--- config.mk ---
export PLATFORM = asap7
export DESIGN_NAME = lcd_ctrl
export DESIGN_NICKNAME = d
export VERILOG_FILES = /design/src/rtl/lcd_ctrl_pkg.sv /design/src/rtl/lcd_ctrl_bus_wr.sv /design/src/rtl/lcd_ctrl.sv
export SDC_FILE = /design/constraint.sdc
export NUM_CORES = 1
export LEC_CHECK = 0
export BUFFER_PORTS_ARGS = -buffer_cell BUFx2_ASAP7_75t_R
export CAP_MARGIN = 20
export CORE_MARGIN = 2
export CORE_UTILIZATION = 55
export CORNER = TC
export DETAILED_ROUTE_END_ITERATION = 10
export GPL_ROUTABILITY_DRIVEN = 0
export HOLD_SLACK_MARGIN = 2.0
export PLACE_DENSITY = 0.77
export SLEW_MARGIN = 10
export SYNTH_ARGS = -nofsm -noshare
export SYNTH_HDL_FRONTEND = slang
export SYNTH_HIERARCHICAL = 1
export SYNTH_MINIMUM_KEEP_SIZE = 0
export SYNTH_SLANG_ARGS = --single-unit
--- constraint.sdc ---
# times in ps, capacitances in fF
create_clock -name clk -period 450 [get_ports clk]
set_input_delay 45 -clock clk [delete_from_list [all_inputs] [get_ports clk]]
set_output_delay 45 -clock clk [all_outputs]
set_load 1 [all_outputs]
--- src/rtl/lcd_ctrl_pkg.sv ---
// Shared definitions for the KS0108 panel controller: FSM encodings and
// the panel command bytes.
package lcd_ctrl_pkg;

    typedef enum logic [2:0] {
        PANEL_RST,
        PANEL_WAIT,
        CMD_ON,
        CMD_START,
        FETCH,
        SET_PAGE,
        SET_COL,
        WR_DATA
    } ctrl_state_e;

    typedef enum logic [1:0] {
        BUS_IDLE,
        BUS_SETUP,
        BUS_HIGH,
        BUS_LOW
    } bus_phase_e;

    localparam logic [7:0] CMD_DISP_ON = 8'h3F;
    localparam logic [7:0] CMD_START0  = 8'hC0;
    localparam logic [7:0] CMD_PAGE    = 8'hB8;
    localparam logic [7:0] CMD_COL     = 8'h40;

    localparam logic [1:0] CS_BOTH = 2'b11;
    localparam logic [1:0] CS_NONE = 2'b00;

endpackage

--- src/rtl/lcd_ctrl_bus_wr.sv ---
// Single-transaction E-strobe sequencer: SETUP, E high, E low with the bus
// held, then a one-cycle done pulse back in idle.
module lcd_bus_wr
    import lcd_ctrl_pkg::*;
#(
    parameter int E_HIGH_CYC = 50,
    parameter int E_LOW_CYC  = 50
) (
    input  logic       clk,
    input  logic       rst,
    input  logic       start,
    input  logic       di,
    input  logic [7:0] wr_byte,
    output logic       busy,
    output logic       done,
    output logic       lcd_en,
    output logic       lcd_di,
    output logic [7:0] lcd_data,
    output logic [1:0] lcd_cs
);

    localparam int E_MAX = (E_HIGH_CYC > E_LOW_CYC) ? E_HIGH_CYC : E_LOW_CYC;
    localparam int CNT_W = $clog2(E_MAX + 1);
    localparam logic [CNT_W-1:0] HIGH_LAST = CNT_W'(E_HIGH_CYC - 1);
    localparam logic [CNT_W-1:0] LOW_LAST  = CNT_W'(E_LOW_CYC - 1);

    bus_phase_e       phase_q, phase_d;
    logic [CNT_W-1:0] cnt_q, cnt_d;
    logic [7:0]       data_q, data_d;
    logic             di_q, di_d;
    logic             en_q, en_d;
    logic [1:0]       cs_q, cs_d;
    logic             done_q, done_d;

    always_ff @(posedge clk) begin
        if (rst) begin
            phase_q <= BUS_IDLE;
            cnt_q   <= '0;
            data_q  <= 8'h00;
            di_q    <= 1'b0;
            en_q    <= 1'b0;
            cs_q    <= CS_NONE;
            done_q  <= 1'b0;
        end else begin
            phase_q <= phase_d;
            cnt_q   <= cnt_d;
            data_q  <= data_d;
            di_q    <= di_d;
            en_q    <= en_d;
            cs_q    <= cs_d;
            done_q  <= done_d;
        end
    end

    always_comb begin
        phase_d = phase_q;
        cnt_d   = cnt_q;
        data_d  = data_q;
        di_d    = di_q;
        done_d  = 1'b0;
        case (phase_q)
            BUS_IDLE: begin
                if (start) begin
                    phase_d = BUS_SETUP;
                    data_d  = wr_byte;
                    di_d    = di;
                end
            end
            BUS_SETUP: begin
                phase_d = BUS_HIGH;
                cnt_d   = '0;
            end
            BUS_HIGH: begin
                if (cnt_q == HIGH_LAST) begin
                    phase_d = BUS_LOW;
                    cnt_d   = '0;
                end else begin
                    cnt_d = cnt_q + 1'b1;
                end
            end
            BUS_LOW: begin
                if (cnt_q == LOW_LAST) begin
                    phase_d = BUS_IDLE;
                    done_d  = 1'b1;
                end else begin
                    cnt_d = cnt_q + 1'b1;
                end
            end
            default: phase_d = BUS_IDLE;
        endcase
        // Pins are registered from the next phase so E and CS never glitch.
        en_d = (phase_d == BUS_HIGH);
        cs_d = (phase_d != BUS_IDLE) ? CS_BOTH : CS_NONE;
    end

    assign busy     = (phase_q != BUS_IDLE);
    assign done     = done_q;
    assign lcd_en   = en_q;
    assign lcd_di   = di_q;
    assign lcd_data = data_q;
    assign lcd_cs   = cs_q;

endmodule

--- src/rtl/lcd_ctrl.sv ---
// KS0108 128x64 panel controller: panel init, then pulls column bytes from
// upstream and writes them mirrored to both halves, with page/column commands.
module lcd_ctrl
    import lcd_ctrl_pkg::*;
#(
    parameter int E_HIGH_CYC = 50,
    parameter int E_LOW_CYC  = 50,
    parameter int RST_CYC    = 1000
) (
    input  logic       clk,
    input  logic       rst,
    input  logic [7:0] din,
    input  logic       din_valid,
    output logic       data_req,
    output logic       lcd_rst,
    output logic [1:0] lcd_cs,
    output logic       lcd_rw,
    output logic       lcd_di,
    output logic       lcd_en,
    output logic [7:0] lcd_data,
    output logic       frame_done
);

    localparam int RST_W = $clog2(RST_CYC + 1);
    localparam logic [RST_W-1:0] RST_LAST = RST_W'(RST_CYC - 1);

    ctrl_state_e      state_q, state_d;
    logic [RST_W-1:0] wait_q, wait_d;
    logic [8:0]       cnt_q, cnt_d;
    logic [7:0]       byte_q, byte_d;

    logic       wr_req;
    logic       wr_start;
    logic       wr_di;
    logic [7:0] wr_byte;
    logic       bus_busy;
    logic       bus_done;

    always_ff @(posedge clk) begin
        if (rst) begin
            state_q <= PANEL_RST;
            wait_q  <= '0;
            cnt_q   <= 9'd0;
            byte_q  <= 8'h00;
        end else begin
            state_q <= state_d;
            wait_q  <= wait_d;
            cnt_q   <= cnt_d;
            byte_q  <= byte_d;
        end
    end

    always_comb begin
        state_d = state_q;
        wait_d  = wait_q;
        cnt_d   = cnt_q;
        byte_d  = byte_q;
        case (state_q)
            PANEL_RST: begin
                if (wait_q == RST_LAST) begin
                    state_d = PANEL_WAIT;
                    wait_d  = '0;
                end else begin
                    wait_d = wait_q + 1'b1;
                end
            end
            PANEL_WAIT: begin
                if (wait_q == RST_LAST) begin
                    state_d = CMD_ON;
                    wait_d  = '0;
                end else begin
                    wait_d = wait_q + 1'b1;
                end
            end
            CMD_ON:    if (bus_done) state_d = CMD_START;
            CMD_START: if (bus_done) state_d = FETCH;
            FETCH: begin
                if (din_valid) begin
                    byte_d  = din;
                    state_d = (cnt_q[5:0] == 6'd0) ? SET_PAGE : WR_DATA;
                end
            end
            SET_PAGE: if (bus_done) state_d = SET_COL;
            SET_COL:  if (bus_done) state_d = WR_DATA;
            WR_DATA: begin
                // The 9-bit counter wraps from 511 to 0 on its own.
                if (bus_done) begin
                    cnt_d   = cnt_q + 1'b1;
                    state_d = FETCH;
                end
            end
            default: state_d = PANEL_RST;
        endcase
    end

    always_comb begin
        wr_req     = 1'b0;
        wr_di      = 1'b0;
        wr_byte    = 8'h00;
        data_req   = 1'b0;
        frame_done = 1'b0;
        case (state_q)
            CMD_ON: begin
                wr_req  = 1'b1;
                wr_byte = CMD_DISP_ON;
            end
            CMD_START: begin
                wr_req  = 1'b1;
                wr_byte = CMD_START0;
            end
            FETCH: data_req = ~din_valid;
            SET_PAGE: begin
                wr_req  = 1'b1;
                wr_byte = CMD_PAGE | {5'b00000, cnt_q[8:6]};
            end
            SET_COL: begin
                wr_req  = 1'b1;
                wr_byte = CMD_COL;
            end
            WR_DATA: begin
                wr_req     = 1'b1;
                wr_di      = 1'b1;
                wr_byte    = byte_q;
                frame_done = bus_done & (cnt_q == 9'd511);
            end
            default: ;
        endcase
        // Holding off during the done cycle keeps each state to exactly one write.
        wr_start = wr_req & ~bus_busy & ~bus_done;
    end

    assign lcd_rst = (state_q != PANEL_RST);
    assign lcd_rw  = 1'b0;

    lcd_bus_wr #(
        .E_HIGH_CYC(E_HIGH_CYC),
        .E_LOW_CYC (E_LOW_CYC)
    ) u_bus_wr (
        .clk     (clk),
        .rst     (rst),
        .start   (wr_start),
        .di      (wr_di),
        .wr_byte (wr_byte),
        .busy    (bus_busy),
        .done    (bus_done),
        .lcd_en  (lcd_en),
        .lcd_di  (lcd_di),
        .lcd_data(lcd_data),
        .lcd_cs  (lcd_cs)
    );

endmodule

After elaboration in Yosys (flattened, before gate mapping)
Index checks and enable logic that the tools add are counted.

operators by class
  eq/ne operators = 22
  mux-type cells = 24
  reductions and logical operators = 16
  bitwise operators = 7
  $add $sub $neg = 3

operator list
  operator                                                                  number
  8-bit one-hot mux with 5 select lines                                     1
  3-bit two-way mux                                                         7
  3-bit one-hot mux with 7 select lines                                     1
  6-bit one-hot mux with 3 select lines                                     1
  3-bit == test (second input constant)                                     4
  6-bit two-way mux                                                         2
  10-bit by 1-bit adder with 10-bit output (second input constant)          1
  10-bit == test (second input constant)                                    1
  10-bit two-way mux                                                        1
  2-bit two-way mux                                                         5
  9-bit by 1-bit adder with 9-bit output (second input constant)            1
  9-bit == test (second input constant)                                     1
  2-bit by 1-bit inequality test with 1-bit output (second input constant)  4
  2-bit inequality test (second input constant)                             4
  2-bit one-hot mux with 4 select lines                                     1
  2-bit AND reduction                                                       4
  7-bit AND reduction                                                       1
  6-bit by 1-bit adder with 6-bit output (second input constant)            1
  2-bit == test (second input constant)                                     3
  3-bit by 2-bit == test with 1-bit output (second input constant)          2
  6-bit == test (second input constant)                                     1
  6-bit zero test                                                           1
  3-bit nonzero test                                                        2
  2-bit OR reduction                                                        3
  other kinds (9)                                                           19

storage, ports and cells
  word-level logic and storage cells = 83
  register bits after elaboration = 51
  output and inout bits = 16
  input port bits = 11

Depth between registers and ports, before layout
  depth in word-level cells = 9
  mapped depth = 7
  mapped depth without buffers = 6

Cells and area by module
The synthesis kept the hierarchy.

by module, submodules not included
  module      seq. area each (um^2)  cells an instance  area each (um^2)  instances
  lcd_ctrl    8.748                  172                22.016            1
  lcd_bus_wr  5.832                  104                13.530            1

Worst setup path before layout
OpenSTA, ideal clock, no wires.

  path kind = register -> register
  from = register cnt_q[1] (netlist name)
  to = register cnt_q[8] (netlist name)
  clock period less this slack = 290.8 ps
  data required time = 432.7 ps
  path buffers = 0
  cell stages (with the launch flop) = 6
  setup time = 17.3 ps
  slack = 159.2 ps
  arrival = 273.5 ps
  cell sequence = DFFHQNx1 > OR3x1 > OR5x1 > OR5x1 > XOR2x2 > AND2x2

Worst setup path after layout
  from = register state_q[2]
  to = output frame_done

between the ends
  longest elaborated chain between the ends = 2

RTL lines
  item                      RTL line         RTL
  start: declaration        lcd_ctrl.sv:27   ctrl_state_e state_q, state_d;
  start signal: assignment  lcd_ctrl.sv:46   state_q <= state_d;
  3-bit == test             lcd_ctrl.sv:102  case (state_q)
  1-bit two-way mux         lcd_ctrl.sv:102
  end: declaration          lcd_ctrl.sv:21   output logic frame_done

No other way between the ends.

==> results.ini <==
[setup_path]
r2r_start=state_q[1]
crit_required_ps=405
ff2ff_path_depth=4
crit_fanout=11
crit_path_end_kind=primary output
crit_end=frame_done
cp.arrival_ps=357
rrSetupSlack_ps=109
start_kind=register
startpoint=state_q[2]
crit_type=register to primary output
r2r-end=u_bus_wr/lcd_data[4]

[final_layout]
drive_gt1_share_pct=29.6
fill_cells=336
num_antenna_cells=0
mostFrequentLayoutCells=DFFHQNx1 (50), NAND2x1 (35), BUFx2 (30)
syn_to_final_growth_pct=10.5
layout_commonest_cell=DFFHQNx1
fin_nets=307

[clock_network]
ctsLongestPathBuffers=2
cts.clk_slew.worst_paths_ps=46
cts_root_buffer=BUFx2
post-cts-setup-buffers=0
insertion_delay_ps=57
cts_sinks=50
cts_made_buffers=5
tritoncts=built
htreeDepth=2
ctsHoldBuffers=0
cts_resized=0

[timing]
fin_setup_tns_ps=0
timing.final.crit_period_ps=402
finalSetupViolCount=0
finalCritPeriodShare_pct=89.2
max_freq_mhz=2490
worstMarginPinSlew_ps=142
fin_skew_ps=5.92
timing.slew.headroom_pct=55.5
rsz0062_at_grt=false
final_max_slew_viol_count=0
hold_violations=0

[die]
initial_core_util_pct=57.2
ioPinCount=27
fp.dieW_um=12.0
num_rows=29
core_sq_um=62.2
die_height_um=12.0
die_area_sq_um=145

[place]
portBuffers=25
dp_hpwl_um=446

[global_route]
track_usage_pct=4.98
overflow=0
grt_pass1_vias=2257
grt_pass1_wl_um=992
grt_start_max_net_pins=24

[routing]
post_drt_via_cell_ratio=6.68
post_drt_wl_per_cell_um=1.65
drc=0
via_count=2370
antenna_left=0
wirelength_um=586
initialDrtViolationCount=129
firstDrtPassIters=2

[yosys]
ys_ff_latch=50
synth_area_leaders=DFFHQNx1 (41%), NAND2x1 (8.6%), OA211x2 (6.6%)
yosysSeqAreaShare_pct=41.0
syn_nets=287
syn_inst=276
syn_area_per_cell_sq_um=0.129
ys_warn_count=33
synth_top_area_cell=DFFHQNx1
syn_area_sq_um=35.5
synth_top_area_share_pct=41.0
synth_cell_types=30

[status]
status=finished, final reports clean

[flow_run]
maxCapViolations=0

[power_and_ir_drop]
p_per_area_nw_per_um2=5750
ir_drop_v=0.00163
finalPower_mw=0.226
leakage_nw=38.0

[worst_hold_path]
worst_hold_path_type=input port to register

## registers in the layout, summed over array words and instances (netlist names)
register / count
u_bus_wr/lcd_en: 1
u_bus_wr/lcd_cs: 1
u_bus_wr/done: 1
wait_q: 10
u_bus_wr/lcd_di: 1
state_q: 3
u_bus_wr/phase_q: 2
u_bus_wr/cnt_q: 6
u_bus_wr/lcd_data: 8
byte_q: 8
cnt_q: 9
## synthesized netlist by cell type (all sizes together)
cell    instances
OR2            12
NAND2          35
OA21            1
AO21           21
OA22            1
XNOR2           3
AND5            3
AND3           18
TIELO           1
NOR2            7
BUF            14
XOR2            3
AOI21           5
AOI211          4
OAI22           2
OR4             9
DFFHQN         50
OR3            12
OA211          20
AND4            1
AO32            1
AND2           10
OAI21           9
OR5             6
INV            28
## stage by stage
| step | hold slack, ps | util (%) | instance area (sq um) | setup WS [ps] | cells |
|---|---|---|---|---|---|
| after floorplan | 39.7 | - | 35.5 | 159 | 276 |
| after global placement | 65.7 | 61.4 | 38.2 | 121 | 347 |
| after detailed placement | 65.9 | 61.4 | 38.2 | 116 | 347 |
| after CTS | 10.7 | 63.2 | 39.3 | 48.8 | 355 |
| after global routing | 6.38 | 63.2 | 39.3 | 36.5 | 355 |
| final | 11.9 | 63.2 | 39.3 | 48.5 | 355 |
## worst max-delay path, cell delays in order (launching register included)
cell	delay, ps
DFFHQNx1	96
OR2x2	38
OR5x1	66
OR5x1	65
NOR2x1	14
BUFx2	21
## power by group
group	switching (mW)	internal, mW	total, mW	leakage, nW
clock	0.0418	0.0467	0.0885	1.50
sequential	0.000719	0.131	0.132	10.9
combinational	0.00324	0.00247	0.00573	25.6
## logic make-up after synthesis
| logic type | after synthesis | share of synthesized area (%) |
|---|---|---|
| and+or+nand+nor | 113 | 29.5 |
| DFF | 50 | 41.0 |
| AOI/OAI and AO/OA | 64 | 20.1 |
| other | 1 | 0.123 |
| xor gates and xnor gates | 6 | 2.71 |
| buffers and inverters | 42 | 6.52 |
## how the worst min path moves through the flow
| stage | startpoint | to | slack (ps) | cells past startpoint |
|---|---|---|---|---|
| finish | din[1] | byte_q[1] | 12 | 2 |
| CTS | din[0] | byte_q[0] | 11 | 2 |
| detailed placement | wait_q[2] | wait_q[2] | 66 | 2 |
| global route | din[1] | byte_q[1] | 6 | 2 |
| global placement | wait_q[2] | wait_q[2] | 66 | 2 |
| floorplan | rst | state_q[2] | 40 | 1 |
## cell type report
cell class / count / area, sq um / share of cell area, %
Tap cell: 58 / 1.69 / 4.31
Timing Repair Buffer: 27 / 2.00 / 5.09
Multi-Input combinational cell: 183 / 18.6 / 47.4
Tie cell: 1 / 0.0437 / 0.111
Clock buffer: 8 / 1.12 / 2.86
Sequential cell: 50 / 14.6 / 37.1
Inverter: 28 / 1.24 / 3.16
## routing by layer
layer / up-vias / routed length (um) / GRT usage (%)
M7: - / 0 / 0
M3: 85 / 297 / 10.4
M1: 993 / - / -
M5: 0 / 11 / 1.03
M6: 0 / 0 / 0
M2: 1273 / 236 / 10.4
M4: 19 / 40 / 2.21
(Power assumes the default switching activity.)
